## src/rtl/decode_stage_if.sv

```systemverilog
// Fetch/execute handshake bundle for decode_stage: fetch-side valid/ready,
// execute-side decoded fields, writeback notification, flush and stall count.
interface decode_stage_if #(
  parameter int unsigned INSTRUCTION_WIDTH = 32,
  parameter int unsigned OPCODE_SIZE       = 4,
  parameter int unsigned REGFILE_ADDR_BITS = 4,
  parameter int unsigned DATA_WIDTH        = 32,
  parameter int unsigned STALL_CNT_WIDTH   = 16
);
  logic                         in_valid;
  logic                         in_ready;
  logic [INSTRUCTION_WIDTH-1:0] in_instr;

  logic                         out_valid;
  logic                         out_ready;
  logic [OPCODE_SIZE-1:0]       out_opcode;
  logic [REGFILE_ADDR_BITS-1:0] out_r1;
  logic [REGFILE_ADDR_BITS-1:0] out_r2;
  logic [REGFILE_ADDR_BITS-1:0] out_rd;
  logic [DATA_WIDTH-1:0]        out_imm;
  logic                         out_we;
  logic                         out_is_load;
  logic                         out_is_store;
  logic                         out_is_branch;
  logic                         out_illegal;

  logic                         wb_valid;
  logic [REGFILE_ADDR_BITS-1:0] wb_rd;
  logic                         flush;
  logic [STALL_CNT_WIDTH-1:0]   stall_cnt;

  modport slave (
    input  in_valid, in_instr, out_ready, wb_valid, wb_rd, flush,
    output in_ready, out_valid, out_opcode, out_r1, out_r2, out_rd, out_imm,
           out_we, out_is_load, out_is_store, out_is_branch, out_illegal,
           stall_cnt
  );

  modport master (
    output in_valid, in_instr, out_ready, wb_valid, wb_rd, flush,
    input  in_ready, out_valid, out_opcode, out_r1, out_r2, out_rd, out_imm,
           out_we, out_is_load, out_is_store, out_is_branch, out_illegal,
           stall_cnt
  );
endinterface

```

## src/rtl/decode_stage.sv

```systemverilog
// Registered instruction-decode stage: field split, per-class normalisation,
// immediate extension, RAW scoreboard with fetch stall, saturating stall count.
module decode_stage #(
  parameter int unsigned              INSTRUCTION_WIDTH = 32,
  parameter int unsigned              OPCODE_SIZE       = 4,
  parameter int unsigned              REGFILE_ADDR_BITS = 4,
  parameter int unsigned              IMMEDIATE_WIDTH   = 16,
  parameter int unsigned              DATA_WIDTH        = 32,
  parameter logic [OPCODE_SIZE-1:0]   OP_ADD            = 4'h1,
  parameter logic [OPCODE_SIZE-1:0]   OP_LOAD           = 4'h2,
  parameter logic [OPCODE_SIZE-1:0]   OP_STORE          = 4'h3,
  parameter logic [OPCODE_SIZE-1:0]   OP_BNE            = 4'h4,
  parameter int unsigned              STALL_CNT_WIDTH   = 16
) (
  input  logic          clk,
  input  logic          rst_n,
  decode_stage_if.slave bus
);

  localparam int unsigned NREGS  = 1 << REGFILE_ADDR_BITS;
  localparam int unsigned OP_MSB = INSTRUCTION_WIDTH - 1;
  localparam int unsigned R1_MSB = INSTRUCTION_WIDTH - OPCODE_SIZE - 1;
  localparam int unsigned R2_MSB = R1_MSB - REGFILE_ADDR_BITS;
  localparam int unsigned RD_MSB = R2_MSB - REGFILE_ADDR_BITS;

  logic [OPCODE_SIZE-1:0]       opcode;
  logic [REGFILE_ADDR_BITS-1:0] raw_r1;
  logic [REGFILE_ADDR_BITS-1:0] raw_r2;
  logic [REGFILE_ADDR_BITS-1:0] raw_rd;
  logic [IMMEDIATE_WIDTH-1:0]   raw_imm;
  logic [DATA_WIDTH-1:0]        imm_zext;
  logic [DATA_WIDTH-1:0]        imm_sext;

  assign opcode   = bus.in_instr[OP_MSB -: OPCODE_SIZE];
  assign raw_r1   = bus.in_instr[R1_MSB -: REGFILE_ADDR_BITS];
  assign raw_r2   = bus.in_instr[R2_MSB -: REGFILE_ADDR_BITS];
  assign raw_rd   = bus.in_instr[RD_MSB -: REGFILE_ADDR_BITS];
  assign raw_imm  = bus.in_instr[IMMEDIATE_WIDTH-1:0];
  assign imm_zext = DATA_WIDTH'(raw_imm);
  assign imm_sext = DATA_WIDTH'($signed(raw_imm));

  logic [REGFILE_ADDR_BITS-1:0] d_r1;
  logic [REGFILE_ADDR_BITS-1:0] d_r2;
  logic [REGFILE_ADDR_BITS-1:0] d_rd;
  logic [DATA_WIDTH-1:0]        d_imm;
  logic                         d_we;
  logic                         d_load;
  logic                         d_store;
  logic                         d_branch;
  logic                         d_illegal;
  logic                         reads_s1;
  logic                         reads_s2;
  logic                         use_sext;

  always_comb begin
    d_r1      = raw_r1;
    d_r2      = raw_r2;
    d_rd      = raw_rd;
    d_we      = 1'b0;
    d_load    = 1'b0;
    d_store   = 1'b0;
    d_branch  = 1'b0;
    d_illegal = 1'b0;
    reads_s1  = 1'b0;
    reads_s2  = 1'b0;
    use_sext  = 1'b0;
    case (opcode)
      OP_ADD: begin
        d_we     = 1'b1;
        reads_s1 = 1'b1;
        reads_s2 = 1'b1;
      end
      OP_LOAD: begin
        d_r1     = '0;
        d_rd     = raw_r2;
        d_we     = 1'b1;
        use_sext = 1'b1;
        d_load   = 1'b1;
      end
      OP_STORE: begin
        d_r1     = '0;
        d_rd     = raw_r2;
        reads_s2 = 1'b1;
        use_sext = 1'b1;
        d_store  = 1'b1;
      end
      OP_BNE: begin
        d_rd     = '0;
        reads_s1 = 1'b1;
        reads_s2 = 1'b1;
        use_sext = 1'b1;
        d_branch = 1'b1;
      end
      default: d_illegal = 1'b1;
    endcase
    // Writes to r0 are dropped so r0 can never become busy.
    if (d_rd == '0) d_we = 1'b0;
    d_imm = use_sext ? imm_sext : imm_zext;
  end

  logic [NREGS-1:0] busy;
  logic             s1_busy;
  logic             s2_busy;
  logic             hazard;
  logic             accept;
  logic             issue;

  // A same-cycle writeback releases a busy source; the held, not-yet-issued
  // instruction counts as an in-flight writer.
  assign s1_busy = (busy[d_r1] && !(bus.wb_valid && bus.wb_rd == d_r1)) ||
                   (bus.out_valid && bus.out_we && bus.out_rd == d_r1);
  assign s2_busy = (busy[d_r2] && !(bus.wb_valid && bus.wb_rd == d_r2)) ||
                   (bus.out_valid && bus.out_we && bus.out_rd == d_r2);
  assign hazard  = (reads_s1 && s1_busy) || (reads_s2 && s2_busy);

  assign bus.in_ready = !bus.flush && !hazard && (!bus.out_valid || bus.out_ready);
  assign accept       = bus.in_valid && bus.in_ready;
  assign issue        = bus.out_valid && bus.out_ready && !bus.flush;

  logic [NREGS-1:0] wb_mask;
  logic [NREGS-1:0] set_mask;

  always_comb begin
    wb_mask  = '0;
    set_mask = '0;
    if (bus.wb_valid) wb_mask[bus.wb_rd] = 1'b1;
    if (issue && bus.out_we) set_mask[bus.out_rd] = 1'b1;
  end

  always_ff @(posedge clk or negedge rst_n) begin
    if (!rst_n) begin
      bus.out_valid     <= 1'b0;
      bus.out_opcode    <= '0;
      bus.out_r1        <= '0;
      bus.out_r2        <= '0;
      bus.out_rd        <= '0;
      bus.out_imm       <= '0;
      bus.out_we        <= 1'b0;
      bus.out_is_load   <= 1'b0;
      bus.out_is_store  <= 1'b0;
      bus.out_is_branch <= 1'b0;
      bus.out_illegal   <= 1'b0;
    end else if (accept) begin
      bus.out_valid     <= 1'b1;
      bus.out_opcode    <= opcode;
      bus.out_r1        <= d_r1;
      bus.out_r2        <= d_r2;
      bus.out_rd        <= d_rd;
      bus.out_imm       <= d_imm;
      bus.out_we        <= d_we;
      bus.out_is_load   <= d_load;
      bus.out_is_store  <= d_store;
      bus.out_is_branch <= d_branch;
      bus.out_illegal   <= d_illegal;
    end else if (bus.flush || bus.out_ready) begin
      bus.out_valid <= 1'b0;
    end
  end

  // Set from issue is OR-ed after the writeback clear so the set wins.
  always_ff @(posedge clk or negedge rst_n) begin
    if (!rst_n) begin
      busy <= '0;
    end else begin
      busy <= {(busy[NREGS-1:1] & ~wb_mask[NREGS-1:1]) | set_mask[NREGS-1:1], 1'b0};
    end
  end

  always_ff @(posedge clk or negedge rst_n) begin
    if (!rst_n) begin
      bus.stall_cnt <= '0;
    end else if (bus.in_valid && hazard && (bus.stall_cnt != '1)) begin
      bus.stall_cnt <= bus.stall_cnt + STALL_CNT_WIDTH'(1);
    end
  end

endmodule

```

## src/flat_wrapper.sv

```systemverilog
// flat-port wrapper written by rule: the top's interface ports become plain ports
module decode_stage_flat 
#(
  parameter int unsigned              INSTRUCTION_WIDTH = 32,
  parameter int unsigned              OPCODE_SIZE       = 4,
  parameter int unsigned              REGFILE_ADDR_BITS = 4,
  parameter int unsigned              IMMEDIATE_WIDTH   = 16,
  parameter int unsigned              DATA_WIDTH        = 32,
  parameter logic [OPCODE_SIZE-1:0]   OP_ADD            = 4'h1,
  parameter logic [OPCODE_SIZE-1:0]   OP_LOAD           = 4'h2,
  parameter logic [OPCODE_SIZE-1:0]   OP_STORE          = 4'h3,
  parameter logic [OPCODE_SIZE-1:0]   OP_BNE            = 4'h4,
  parameter int unsigned              STALL_CNT_WIDTH   = 16
)
  (clk, rst_n, bus_in_valid, bus_in_instr, bus_out_ready, bus_wb_valid, bus_wb_rd, bus_flush, bus_in_ready, bus_out_valid, bus_out_opcode, bus_out_r1, bus_out_r2, bus_out_rd, bus_out_imm, bus_out_we, bus_out_is_load, bus_out_is_store, bus_out_is_branch, bus_out_illegal, bus_stall_cnt);
  decode_stage_if #(.INSTRUCTION_WIDTH(INSTRUCTION_WIDTH), .OPCODE_SIZE(OPCODE_SIZE), .REGFILE_ADDR_BITS(REGFILE_ADDR_BITS), .DATA_WIDTH(DATA_WIDTH), .STALL_CNT_WIDTH(STALL_CNT_WIDTH)) bus_i ();
  input  logic clk;
  input  logic rst_n;
  input wire logic [$bits(bus_i.in_valid)-1:0] bus_in_valid;
  input wire logic [$bits(bus_i.in_instr)-1:0] bus_in_instr;
  input wire logic [$bits(bus_i.out_ready)-1:0] bus_out_ready;
  input wire logic [$bits(bus_i.wb_valid)-1:0] bus_wb_valid;
  input wire logic [$bits(bus_i.wb_rd)-1:0] bus_wb_rd;
  input wire logic [$bits(bus_i.flush)-1:0] bus_flush;
  output wire logic [$bits(bus_i.in_ready)-1:0] bus_in_ready;
  output wire logic [$bits(bus_i.out_valid)-1:0] bus_out_valid;
  output wire logic [$bits(bus_i.out_opcode)-1:0] bus_out_opcode;
  output wire logic [$bits(bus_i.out_r1)-1:0] bus_out_r1;
  output wire logic [$bits(bus_i.out_r2)-1:0] bus_out_r2;
  output wire logic [$bits(bus_i.out_rd)-1:0] bus_out_rd;
  output wire logic [$bits(bus_i.out_imm)-1:0] bus_out_imm;
  output wire logic [$bits(bus_i.out_we)-1:0] bus_out_we;
  output wire logic [$bits(bus_i.out_is_load)-1:0] bus_out_is_load;
  output wire logic [$bits(bus_i.out_is_store)-1:0] bus_out_is_store;
  output wire logic [$bits(bus_i.out_is_branch)-1:0] bus_out_is_branch;
  output wire logic [$bits(bus_i.out_illegal)-1:0] bus_out_illegal;
  output wire logic [$bits(bus_i.stall_cnt)-1:0] bus_stall_cnt;
  assign bus_i.in_valid = bus_in_valid;
  assign bus_i.in_instr = bus_in_instr;
  assign bus_i.out_ready = bus_out_ready;
  assign bus_i.wb_valid = bus_wb_valid;
  assign bus_i.wb_rd = bus_wb_rd;
  assign bus_i.flush = bus_flush;
  assign bus_in_ready = bus_i.in_ready;
  assign bus_out_valid = bus_i.out_valid;
  assign bus_out_opcode = bus_i.out_opcode;
  assign bus_out_r1 = bus_i.out_r1;
  assign bus_out_r2 = bus_i.out_r2;
  assign bus_out_rd = bus_i.out_rd;
  assign bus_out_imm = bus_i.out_imm;
  assign bus_out_we = bus_i.out_we;
  assign bus_out_is_load = bus_i.out_is_load;
  assign bus_out_is_store = bus_i.out_is_store;
  assign bus_out_is_branch = bus_i.out_is_branch;
  assign bus_out_illegal = bus_i.out_illegal;
  assign bus_stall_cnt = bus_i.stall_cnt;
  decode_stage #(.INSTRUCTION_WIDTH(INSTRUCTION_WIDTH), .OPCODE_SIZE(OPCODE_SIZE), .REGFILE_ADDR_BITS(REGFILE_ADDR_BITS), .IMMEDIATE_WIDTH(IMMEDIATE_WIDTH), .DATA_WIDTH(DATA_WIDTH), .OP_ADD(OP_ADD), .OP_LOAD(OP_LOAD), .OP_STORE(OP_STORE), .OP_BNE(OP_BNE), .STALL_CNT_WIDTH(STALL_CNT_WIDTH)) u_core (.clk(clk), .rst_n(rst_n), .bus(bus_i));
endmodule
```

## config.mk

```make
export PLATFORM = asap7
export DESIGN_NAME = decode_stage_flat
export DESIGN_NICKNAME = d
export VERILOG_FILES = /design/src/rtl/decode_stage_if.sv /design/src/rtl/decode_stage.sv /design/src/flat_wrapper.sv
export SDC_FILE = /design/constraint.sdc
export NUM_CORES = 1
export LEC_CHECK = 0
export BUFFER_PORTS_ARGS = -buffer_cell BUFx2_ASAP7_75t_R
export CAP_MARGIN = 20
export CORE_MARGIN = 1
export CORE_UTILIZATION = 50
export CORNER = WC
export CTS_BUF_LIST = BUFx8_ASAP7_75t_R BUFx16f_ASAP7_75t_R
export DETAILED_ROUTE_END_ITERATION = 8
export PLACE_DENSITY_LB_ADDON = 0.1
export SLEW_MARGIN = 20
export SYNTH_ARGS = -nofsm -noshare
export SYNTH_HDL_FRONTEND = slang
export SYNTH_SLANG_ARGS = --single-unit
```

## constraint.sdc

```tcl
# times in ps, capacitances in fF
create_clock -name clk -period 620 [get_ports clk]
set_input_delay 31 -clock clk [delete_from_list [all_inputs] [get_ports clk]]
set_output_delay 31 -clock clk [all_outputs]
set_load 0.5 [all_outputs]
```

==> results of run 1 <==
[cells by family (layout without fill, tap and decap cells)]
logic type             after synthesis  after routing  share of synthesized area [%]
other                                1             70                        0.07184
AO/OA/AOI/OAI                      119            120                          21.22
AND/OR/NAND/NOR                    128            128                          19.11
flip-flops                          70             70                          43.58
buffers and inverters              121            266                          10.90
XOR/XNOR                            19             19                          5.125
[metrics by stage]
stage	hold slack [ps]	total power, mW	setup slack (ps)	setup TNS (ps)	instances
2_1_floorplan	2.752	0.2271	0.2045	0	527
3_3_place_gp	69.90	0.2686	9.854	0	708
3_5_place_dp	70.15	0.2704	-0.5458	-1.176	708
4_1_cts	1.485	0.3510	3.508	0	745
5_1_grt	2.452	0.3647	-2.395	-6.435	753
6_report	6.320	0.3508	14.43	0	753
[cells in the mapped netlist, types with 2 or more instances]
cell type and number:
XNOR2x2 7, AND3x1 17, OA211x2 14, XOR2x2 7, AOI21x1 19, XNOR2x1 5
NAND2x1 48, NOR3x1 2, AO21x1 26, OR3x1 14, NOR2x1 19, BUFx6f 3
AO32x1 11, AND4x1 3, DFFASRHQNx1 70, AO22x1 3, INVx1 85, AND2x2 11
OR5x1 2, OAI21x1 3, OR4x1 5, OR2x2 3, AO221x1 2, OA21x2 37
BUFx2 30, BUFx3 2, AND3x2 2
[worst register-to-register path, stage delays in order (launching register included)]
cell,delay (ps)
DFFASRHQNx1,95
OR5x1,86
OR5x1,82
OR3x1,52
OR3x1,50
OA21x2,43
AND2x2,34
AO22x2,52
AND3x2,39
XNOR2x2,43
[registers in the layout (all words and copies together), names as in the netlist, 4 cells and up]
name                   cells
u_core.bus.out_r2          4
u_core.bus.out_r1          4
u_core.bus.stall_cnt      16
u_core.busy               15
u_core.bus.out_opcode      4
u_core.bus.out_rd          4
u_core.bus.out_imm        17
[final cells by class]
class,instances,area (um2),area share (%)
inverters,85,3.718,4.741
repair buffers,165,12.79,16.30
tie cells,70,3.062,3.904
well taps,80,2.333,2.975
clock buffers,9,1.575,2.008
flip-flops and latches,70,26.54,33.84
multi-input cells,267,28.01,35.71
clock inverters,7,0.4082,0.5205
[layer usage]
layer	part of all wire, %	GRT usage (%)
M6	0	0
M2	34	20.32
M4	13	3.738
M3	49	19.46
M5	4.6	3.196
M7	0	0
[worst paths after layout]
kind / endpoint / depth (start not counted) / start / slack [ps]
max in group asynchronous: u_core.bus.out_r1[3]$_DFFE_PN0P_ / 4 / rst_n / 527
min reg2reg: u_core.bus.out_imm[30]$_DFFE_PN0P_ / 1 / u_core.bus.out_imm[30]$_DFFE_PN0P_ / 83
max reg2reg: u_core.bus.stall_cnt[12]$_DFFE_PN0P_ / 9 / u_core.bus.stall_cnt[2]$_DFFE_PN0P_ / 14
min in group asynchronous: u_core.bus.out_is_load$_DFFE_PN0P_ / 4 / rst_n / 24
min: u_core.bus.out_r2[3]$_DFFE_PN0P_ / 2 / bus_in_instr[23] / 6
max: u_core.bus.stall_cnt[12]$_DFFE_PN0P_ / 9 / u_core.bus.stall_cnt[2]$_DFFE_PN0P_ / 14
[timing repair]
item,4_1_cts,5_1_grt
pin swaps,0,3
cloned,0,1
hold buffers,19,3
resized for setup,0,2
setup endpoints to repair,4,6
hold endpoints to repair,20,26
setup buffers,2,2
[power by group]
group	internal [mW]	switching (mW)	leakage, nW
Combinational	0.0718	0.0603	540
Sequential	0.122	0.0165	175
Clock	0.0410	0.0381	34.7
==> results.yml, run 1 <==
final_layout:
  area_growth_pct: 28.81
  diodes: 0
  final_common_cell: "BUFx2"
  fillCellCount: 665
  fin_util_pct: 66.24
  drive_gt1_share_pct: 39.38
  final_cell_area_um2: 78.43
  final_nets: 710
  mostFrequentLayoutCells: "BUFx2, INVx1, DFFASRHQNx1, TIEHIx1, NAND2x1"
timing:
  worst_slew_margin_rel_pct: 57.48
  worst_pin_slew_ps: 136.1
  finClkSkew_ps: 4.975
  drv_slew: 0
  period_needed_ps: 605.6
  fin_crit_sh_pct: 97.67
  rsz0062_at_grt: "true"
  max_freq_mhz: 1651
  finalSetupViolCount: 0
  hold_violations: 0
clock_network:
  clockRootBuffer: "BUFx8"
  cts_inserted_buffers: 9
  worstSkewPairLatency_ps: 76
  path_clk_slew_ps: 23
  numClockSinks: 70
  htree_levels: 3
  cts_tree: "done"
  clockBufferDepth: 2
worst_setup_path:
  worstPathRequired_ps: 665
  cp_num_buf_inv: 0
  cp_max_fo: 6
  path_class: "reg2reg"
  crit_slowest_cell: "DFFASRHQNx1"
  cp_top_family: "simple AND/OR/NAND/NOR gates"
  cp_cell_sequence: "OR5x1, OR5x1, OR3x1, OR3x1, OA21x2, AND2x2, AO22x2, AND3x2, XNOR2x2"
  max_stage_delay_ps: 95
  arrival_ps: 651
  end_kind: "flop"
  cp-start-kind: "flop"
yosys:
  yosys.area.top_type: "DFFASRHQNx1"
  synth_area_leaders: "DFFASRHQNx1, NAND2x1, OA21x2, INVx1, AO21x1"
  syn_inst: 458
  seq_area_frac_synth_pct: 43.58
  ys_async_sr_fraction_pct: 100.0
  syn_area_per_cell_um2: 0.1329
  netlist_area_um2: 60.89
  synth.distinct_cells: 35
  synthFlopType: "DFFASRHQNx1"
  synth-seq-cells: 70
  yosysWarnings: 1
  synth_top_area_share_pct: 43.58
floorplan:
  die_h_um: 13.04
  start_util_pct: 51.43
  coreArea_um2: 118.4
  rows: 40
  io_pins: 113
  die_w_um: 13.04
  die_area_um2: 169.9
run_status:
  outcome: "finished, final reports clean"
global_routing:
  grt_pass1_wl_um: 2067
  grt-ovfl-total: 0
  grt_use_total_pct: 9.505
  grt_pass1_vias: 4524
  grt_max_degree: 53
drt:
  routedLengthm2_um: 450
  wire_per_inst_um: 1.772
  wl_m4_um: 173
  antenna_left: 0
  drcViolationCount: 0
  drt_iter0_drc: 137
  vias: 4795
  vias_per_cell: 6.368
  drt-total-wl_um: 1334
  wl_m3_um: 648
  drt_pass1_iterations: 4
pwr:
  p_per_area_mw_per_mm2: 4473
  p_leak_nw: 750.0
  vdd_drop_max_mv: 3.291
place:
  dpl_cell_area_um2: 73.64
  place_hpwl_um: 1026
  io_buffers: 112
  place.gp.congestion: 0.5822
hold_path:
  hold_class: "in2reg"
flow_run:
  cap_violations: 0
(Power assumes the default switching activity.)
==> run 2, diff against run 1 <==
ABC_AREA = 1   (was default)
CORE_UTILIZATION = 51   (was 50)
==> results.yml, run 2 <==
drt:
  drt_iter0_drc: 91
  antenna_left: 0
  wire_per_inst_um: 1.876
  drt_pass1_iterations: 3
  drt-total-wl_um: 1578
  vias_per_cell: 6.599
  vias: 5550
  drcViolationCount: 0
final_layout:
  diodes: 0
  final_common_cell: "BUFx2"
  final_cell_area_um2: 88.33
  largest_reg_flops: 17
  final_nets: 792
  drive_gt1_share_pct: 28.82
  reg_top3: "u_core.bus.out_imm (17), u_core.bus.stall_cnt (16), u_core.busy (15)"
  largest_register: "u_core.bus.out_imm"
  area_growth_pct: 20.05
  mostFrequentLayoutCells: "BUFx2, OAI21x1, INVx1"
timing:
  finClkSkew_ps: 5.162
  rsz0062_at_grt: "false"
  period_needed_ps: 584.9
  whs_ps: 2.540
  fin_ws_ps: 35.06
  hold_violations: 0
  finalSetupViolCount: 0
  tns_ps: 0
  drv_slew: 0
  worst_pin_slew_ps: 193.8
  fin_crit_sh_pct: 94.35
  worst_slew_margin_rel_pct: 39.43
  max_freq_mhz: 1710
floorplan:
  coreArea_um2: 141.8
  die_area_um2: 196.3
  die_w_um: 14.01
  die_h_um: 14.01
  start_util_pct: 51.89
  rows: 44
  io_pins: 113
clock_network:
  clockBufferDepth: 2
  cts_inserted_buffers: 9
  cts_tree: "done"
  numClockSinks: 70
  worstSkewPairLatency_ps: 77
  htree_levels: 3
  path_clk_slew_ps: 22
  clockRootBuffer: "BUFx8"
yosys:
  synth-seq-cells: 70
  synth_top_area_share_pct: 36.07
  seq_area_frac_synth_pct: 36.07
  synth_area_leaders: "DFFASRHQNx1, OAI21x1, INVx1, BUFx2, NAND2x1"
  syn_inst: 576
  yosys.area.top_type: "DFFASRHQNx1"
  syn_area_per_cell_um2: 0.1277
  ys_top_cells_by_count: "OAI21x1, INVx1, DFFASRHQNx1"
  synthMostInstantiatedCell: "OAI21x1"
  yosysWarnings: 1
  synth.distinct_cells: 29
  ys_async_sr_fraction_pct: 100.0
  synthFlopType: "DFFASRHQNx1"
  netlist_area_um2: 73.57
global_routing:
  grt-ovfl-total: 0
  grtUsagem3_pct: 20.09
  grt_pass1_vias: 5168
  grt_pass1_wl_um: 2538
  grt_use_total_pct: 10.16
  grt_max_degree: 40
  use_m4_pct: 2.663
  busiest_layer: "M2"
  use_m2_pct: 23.00
place:
  place_hpwl_um: 1219
  io_buffers: 112
  dpl_cell_area_um2: 83.82
  place.gp.congestion: 0.5952
  place_ws_ps: 27.11
pwr:
  total_power_uw: 282.1
  p_per_area_mw_per_mm2: 3194
  vdd_drop_max_mv: 1.151
  p_leak_nw: 877.0
worst_setup_path:
  arrival_ps: 554
  end_kind: "primary output"
  cp_max_fo: 30
  path_class: "reg2out"
  worstPathRequired_ps: 589
  cp-start-kind: "flop"
run_status:
  outcome: "finished, final reports clean"
hold_path:
  hold_class: "in2reg"
flow_run:
  cap_violations: 0
-- run 2: changes by cell type after synthesis, sizes merged, moves of 12 or more --
cell,previous run,this run
NOR2,19,31
AO21,26,7
AND3,19,7
OA21,37,6
OAI21,3,124
NAND2,48,35
BUF,36,57
XOR2,7,19
OA211,14,0
INV,85,122
-- run 2: per-stage QoR --
step	cells	util [%]
final	841	62.30
after global routing	841	62.30
after CTS	839	61.83
after detailed placement	801	59.12
after global placement	801	59.12
after floorplan	645	-
-- run 2: cells by family (layout without fill, tap and decap cells) --
logic type | Yosys count | count (layout) | synth area share [%]
buffers and inverters | 179 | 287 | 13.75
DFF | 70 | 70 | 36.07
AOI/OAI and AO/OA | 184 | 184 | 29.17
xor gates and xnor gates | 28 | 28 | 6.104
and+or+nand+nor | 114 | 114 | 14.84
other | 1 | 70 | 0.05945
-- run 2: path summary, 6_finish.rpt --
kind	start	depth (start not counted)	end	slack (ps)
min in group asynchronous	rst_n	2	u_core.bus.stall_cnt[5]$_DFFE_PN0P_	6
max in group asynchronous	rst_n	3	u_core.bus.out_is_branch$_DFFE_PN0P_	437
worst min register to register	u_core.bus.out_opcode[0]$_DFFE_PN0P_	3	u_core.bus.out_opcode[0]$_DFFE_PN0P_	94
worst max register to register	u_core.bus.stall_cnt[0]$_DFFE_PN0P_	10	u_core.bus.stall_cnt[9]$_DFFE_PN0P_	37
worst max-delay path	u_core.busy[12]$_DFF_PN0_	13	bus_in_ready	35
worst min-delay path	bus_in_instr[31]	3	u_core.bus.out_opcode[3]$_DFFE_PN0P_	3
-- run 2: critical path, cell delays in order, from the launching register on --
cell,delay [ps]
DFFASRHQNx1,99
INVx1,40
OA21x2,45
OAI21x1,18
AOI21x1,21
INVx1,17
AOI21x1,20
OAI21x1,21
AOI21x1,30
INVx1,23
NAND3x1,31
BUFx10,55
INVx1,20
BUFx2,31
-- run 2: final cells by class --
class                      instances  area (um2)
multi-input combinational        326       36.87
inverter                         122       5.438
tie                               70       3.062
clock inverter                     3      0.1604
tap                               88       2.566
clock buffer                      11       1.925
sequential                        70       26.54
fill                             817       53.45
timing repair buffer             151       11.77
-- run 2: what timing repair did --
action                     in CTS  in global routing
setup buffers                   0                  0
hold buffers                   24                  0
setup endpoints to repair       0                  1
hold endpoints to repair       59                  0
resized for setup               0                  3
-- run 2: power breakdown --
| part | internal [mW] | switching (mW) | leakage, nW |
|---|---|---|---|
| combinational | 0.0434 | 0.0572 | 695 |
| sequential | 0.0900 | 0.00637 | 144 |
| clock | 0.0479 | 0.0364 | 38.1 |
-- run 2: layer usage --
layer / wire, um / share of wire, %
M2: 593 / 38
M3: 780 / 49
M4: 137 / 8.7
M5: 66 / 4.2
M6: 0 / 0
M7: 0 / 0
==> run 3, diff against run 2 <==
clock period = 470 ps   (was 620 ps; I/O delays follow)
==> results.yml, run 3 (synthesized netlist as in run 2, its figures left out) <==
timing:
  fin_ws_ps: -28.29
  worst_slew_margin_rel_pct: 40.44
  fin_crit_sh_pct: 106.0
  tns_ps: -1009
  finClkSkew_ps: 4.411
  finalSetupViolCount: 55
  whs_ps: 4.179
  max_freq_mhz: 2007
  hold_violations: 0
  worst_pin_slew_ps: 190.6
  period_needed_ps: 498.3
  rsz0062_at_grt: "true"
  drv_slew: 0
worst_setup_path:
  path_class: "reg2out"
  end_kind: "primary output"
  cp_cell_sequence: "INVx2, OA21x2, OAI21x1, AOI21x1, INVx1, AOI21x1, OAI21x1, AOI21x1, INVx1, NAND3x1, BUFx6f, INVx2, BUFx3"
  worstPathRequired_ps: 447
  crit_path_frequent_cell: "AOI21x1"
  cp_top_family: "compound AO/OA/AOI/OAI gates"
  cp_num_buf_inv: 6
  arrival_ps: 475
  reg2reg_slack_ps: -28
  crit_slowest_cell: "DFFASRHQNx1"
  max_stage_delay_ps: 101
  cp-start-kind: "flop"
  cp_max_fo: 2
pwr:
  p_leak_nw: 1060
  vdd_drop_max_mv: 1.756
  total_power_uw: 392.1
  p_per_area_mw_per_mm2: 3986
final_layout:
  reg_top3: "u_core.bus.out_imm (17), u_core.bus.stall_cnt (16), u_core.busy (15)"
  mostFrequentLayoutCells: "BUFx2, OAI21x1, INVx1"
  multi_input_area_um2: 37.53
  fillCellCount: 764
  largest_reg_flops: 17
  final_nets: 898
  final_cell_area_um2: 98.37
  largest_register: "u_core.bus.out_imm"
  regArea_um2: 26.54
  final_common_cell: "BUFx2"
  area_growth_pct: 33.71
  diodes: 0
  drive_gt1_share_pct: 39.37
drt:
  routedLengthm2_um: 611
  drt-total-wl_um: 1697
  drt_iter0_drc: 80
  wl_m4_um: 183
  wl_m3_um: 833
  drcViolationCount: 0
  wire_per_inst_um: 1.788
  vias_per_cell: 6.306
  drt_pass1_iterations: 4
  vias: 5984
  antenna_left: 0
clock_network:
  htree_levels: 3
  path_clk_slew_ps: 23
  cts_tree: "done"
  worstSkewPairLatency_ps: 77
  numClockSinks: 70
  cts_inserted_buffers: 9
  clockBufferDepth: 2
  clockRootBuffer: "BUFx8"
floorplan:
  io_pins: 113
  rows: 44
  coreArea_um2: 141.8
  start_util_pct: 51.89
  die_w_um: 14.01
  die_h_um: 14.01
  die_area_um2: 196.3
run_status:
  violations: "setup timing"
  outcome: "finished with violations"
global_routing:
  grt-ovfl-total: 0
  grt_pass1_wl_um: 2761
  grt_max_degree: 40
  grt_use_total_pct: 11.11
  grt_pass1_vias: 5723
hold_path:
  hold_class: "in2reg"
place:
  place.gp.congestion: 0.5656
  io_buffers: 112
  place_hpwl_um: 1300
  dpl_cell_area_um2: 91.10
flow_run:
  cap_violations: 0
run 3: changes by cell type in the layout (fill, tap and decap cells not counted), sizes merged:
cell  change
INV       +3
BUF     +105
run 3: cell type report:
class	count	area share [%]
Tap cell	88	2.609
Multi-Input combinational cell	326	38.15
Sequential cell	70	26.97
Inverter	122	5.647
Clock inverter	6	0.3557
Tie cell	70	3.112
Clock buffer	10	1.779
Timing Repair Buffer	257	21.37
run 3: worst register-to-register path, stage delays in order (launching register included):
cell and delay [ps]:
DFFASRHQNx1 101, INVx2 22, OA21x2 37, OAI21x1 18, AOI21x1 20, INVx1 17
AOI21x1 19, OAI21x1 21, AOI21x1 27, BUFx3 33, AOI21x1 24, BUFx6f 42
NOR2x2 26, INVx5 31, OAI21x1 29
run 3: per-layer routing:
metal,global-route usage (%),up-vias,share of wire [%]
M5,4.011,0,4.1
M2,24.97,3203,36
M6,0,0,0
M7,0,-,0
M3,22.07,400,49
M1,-,2311,-
M4,3.314,70,11
run 3: worst paths after layout:
kind,start,end,cells past startpoint
setup / recovery,u_core.busy[12]$_DFF_PN0_,bus_in_ready,13
hold / removal,bus_in_instr[15],u_core.bus.out_imm[15]$_DFFE_PN0P_,4
setup reg to reg,u_core.busy[12]$_DFF_PN0_,u_core.bus.stall_cnt[5]$_DFFE_PN0P_,14
hold reg to reg,u_core.bus.out_r1[3]$_DFFE_PN0P_,u_core.bus.out_r1[3]$_DFFE_PN0P_,3
max in group asynchronous,rst_n,u_core.bus.out_r1[2]$_DFFE_PN0P_,4
min in group asynchronous,rst_n,u_core.bus.stall_cnt[7]$_DFFE_PN0P_,3
run 3: power by group:
| group | total [mW] | switching, mW | internal [mW] | leakage, nW |
|---|---|---|---|---|
| Clock | 0.110 | 0.0508 | 0.0591 | 37.2 |
| Combinational | 0.156 | 0.0827 | 0.0722 | 879 |
| Sequential | 0.126 | 0.00754 | 0.119 | 144 |
run 3: what timing repair did:
action                                  4_1_cts  5_1_grt
hold buffers                                 45        0
hold endpoints to repair                     59        0
gates cloned                                  1        0
pin swaps                                     7        8
resized for setup                            19        1
setup buffers                                 5        1
endpoints found under the setup margin       55       56
run 3: metrics by stage:
step                cells  setup slack (ps)  utilization [%]
detailed placement    879            -42.18            64.25
finish                949            -28.29            69.38
global route          949            -49.94            69.38
global placement      879            -35.04            64.25
CTS                   946            -32.40            68.95
floorplan             645            -50.78                -
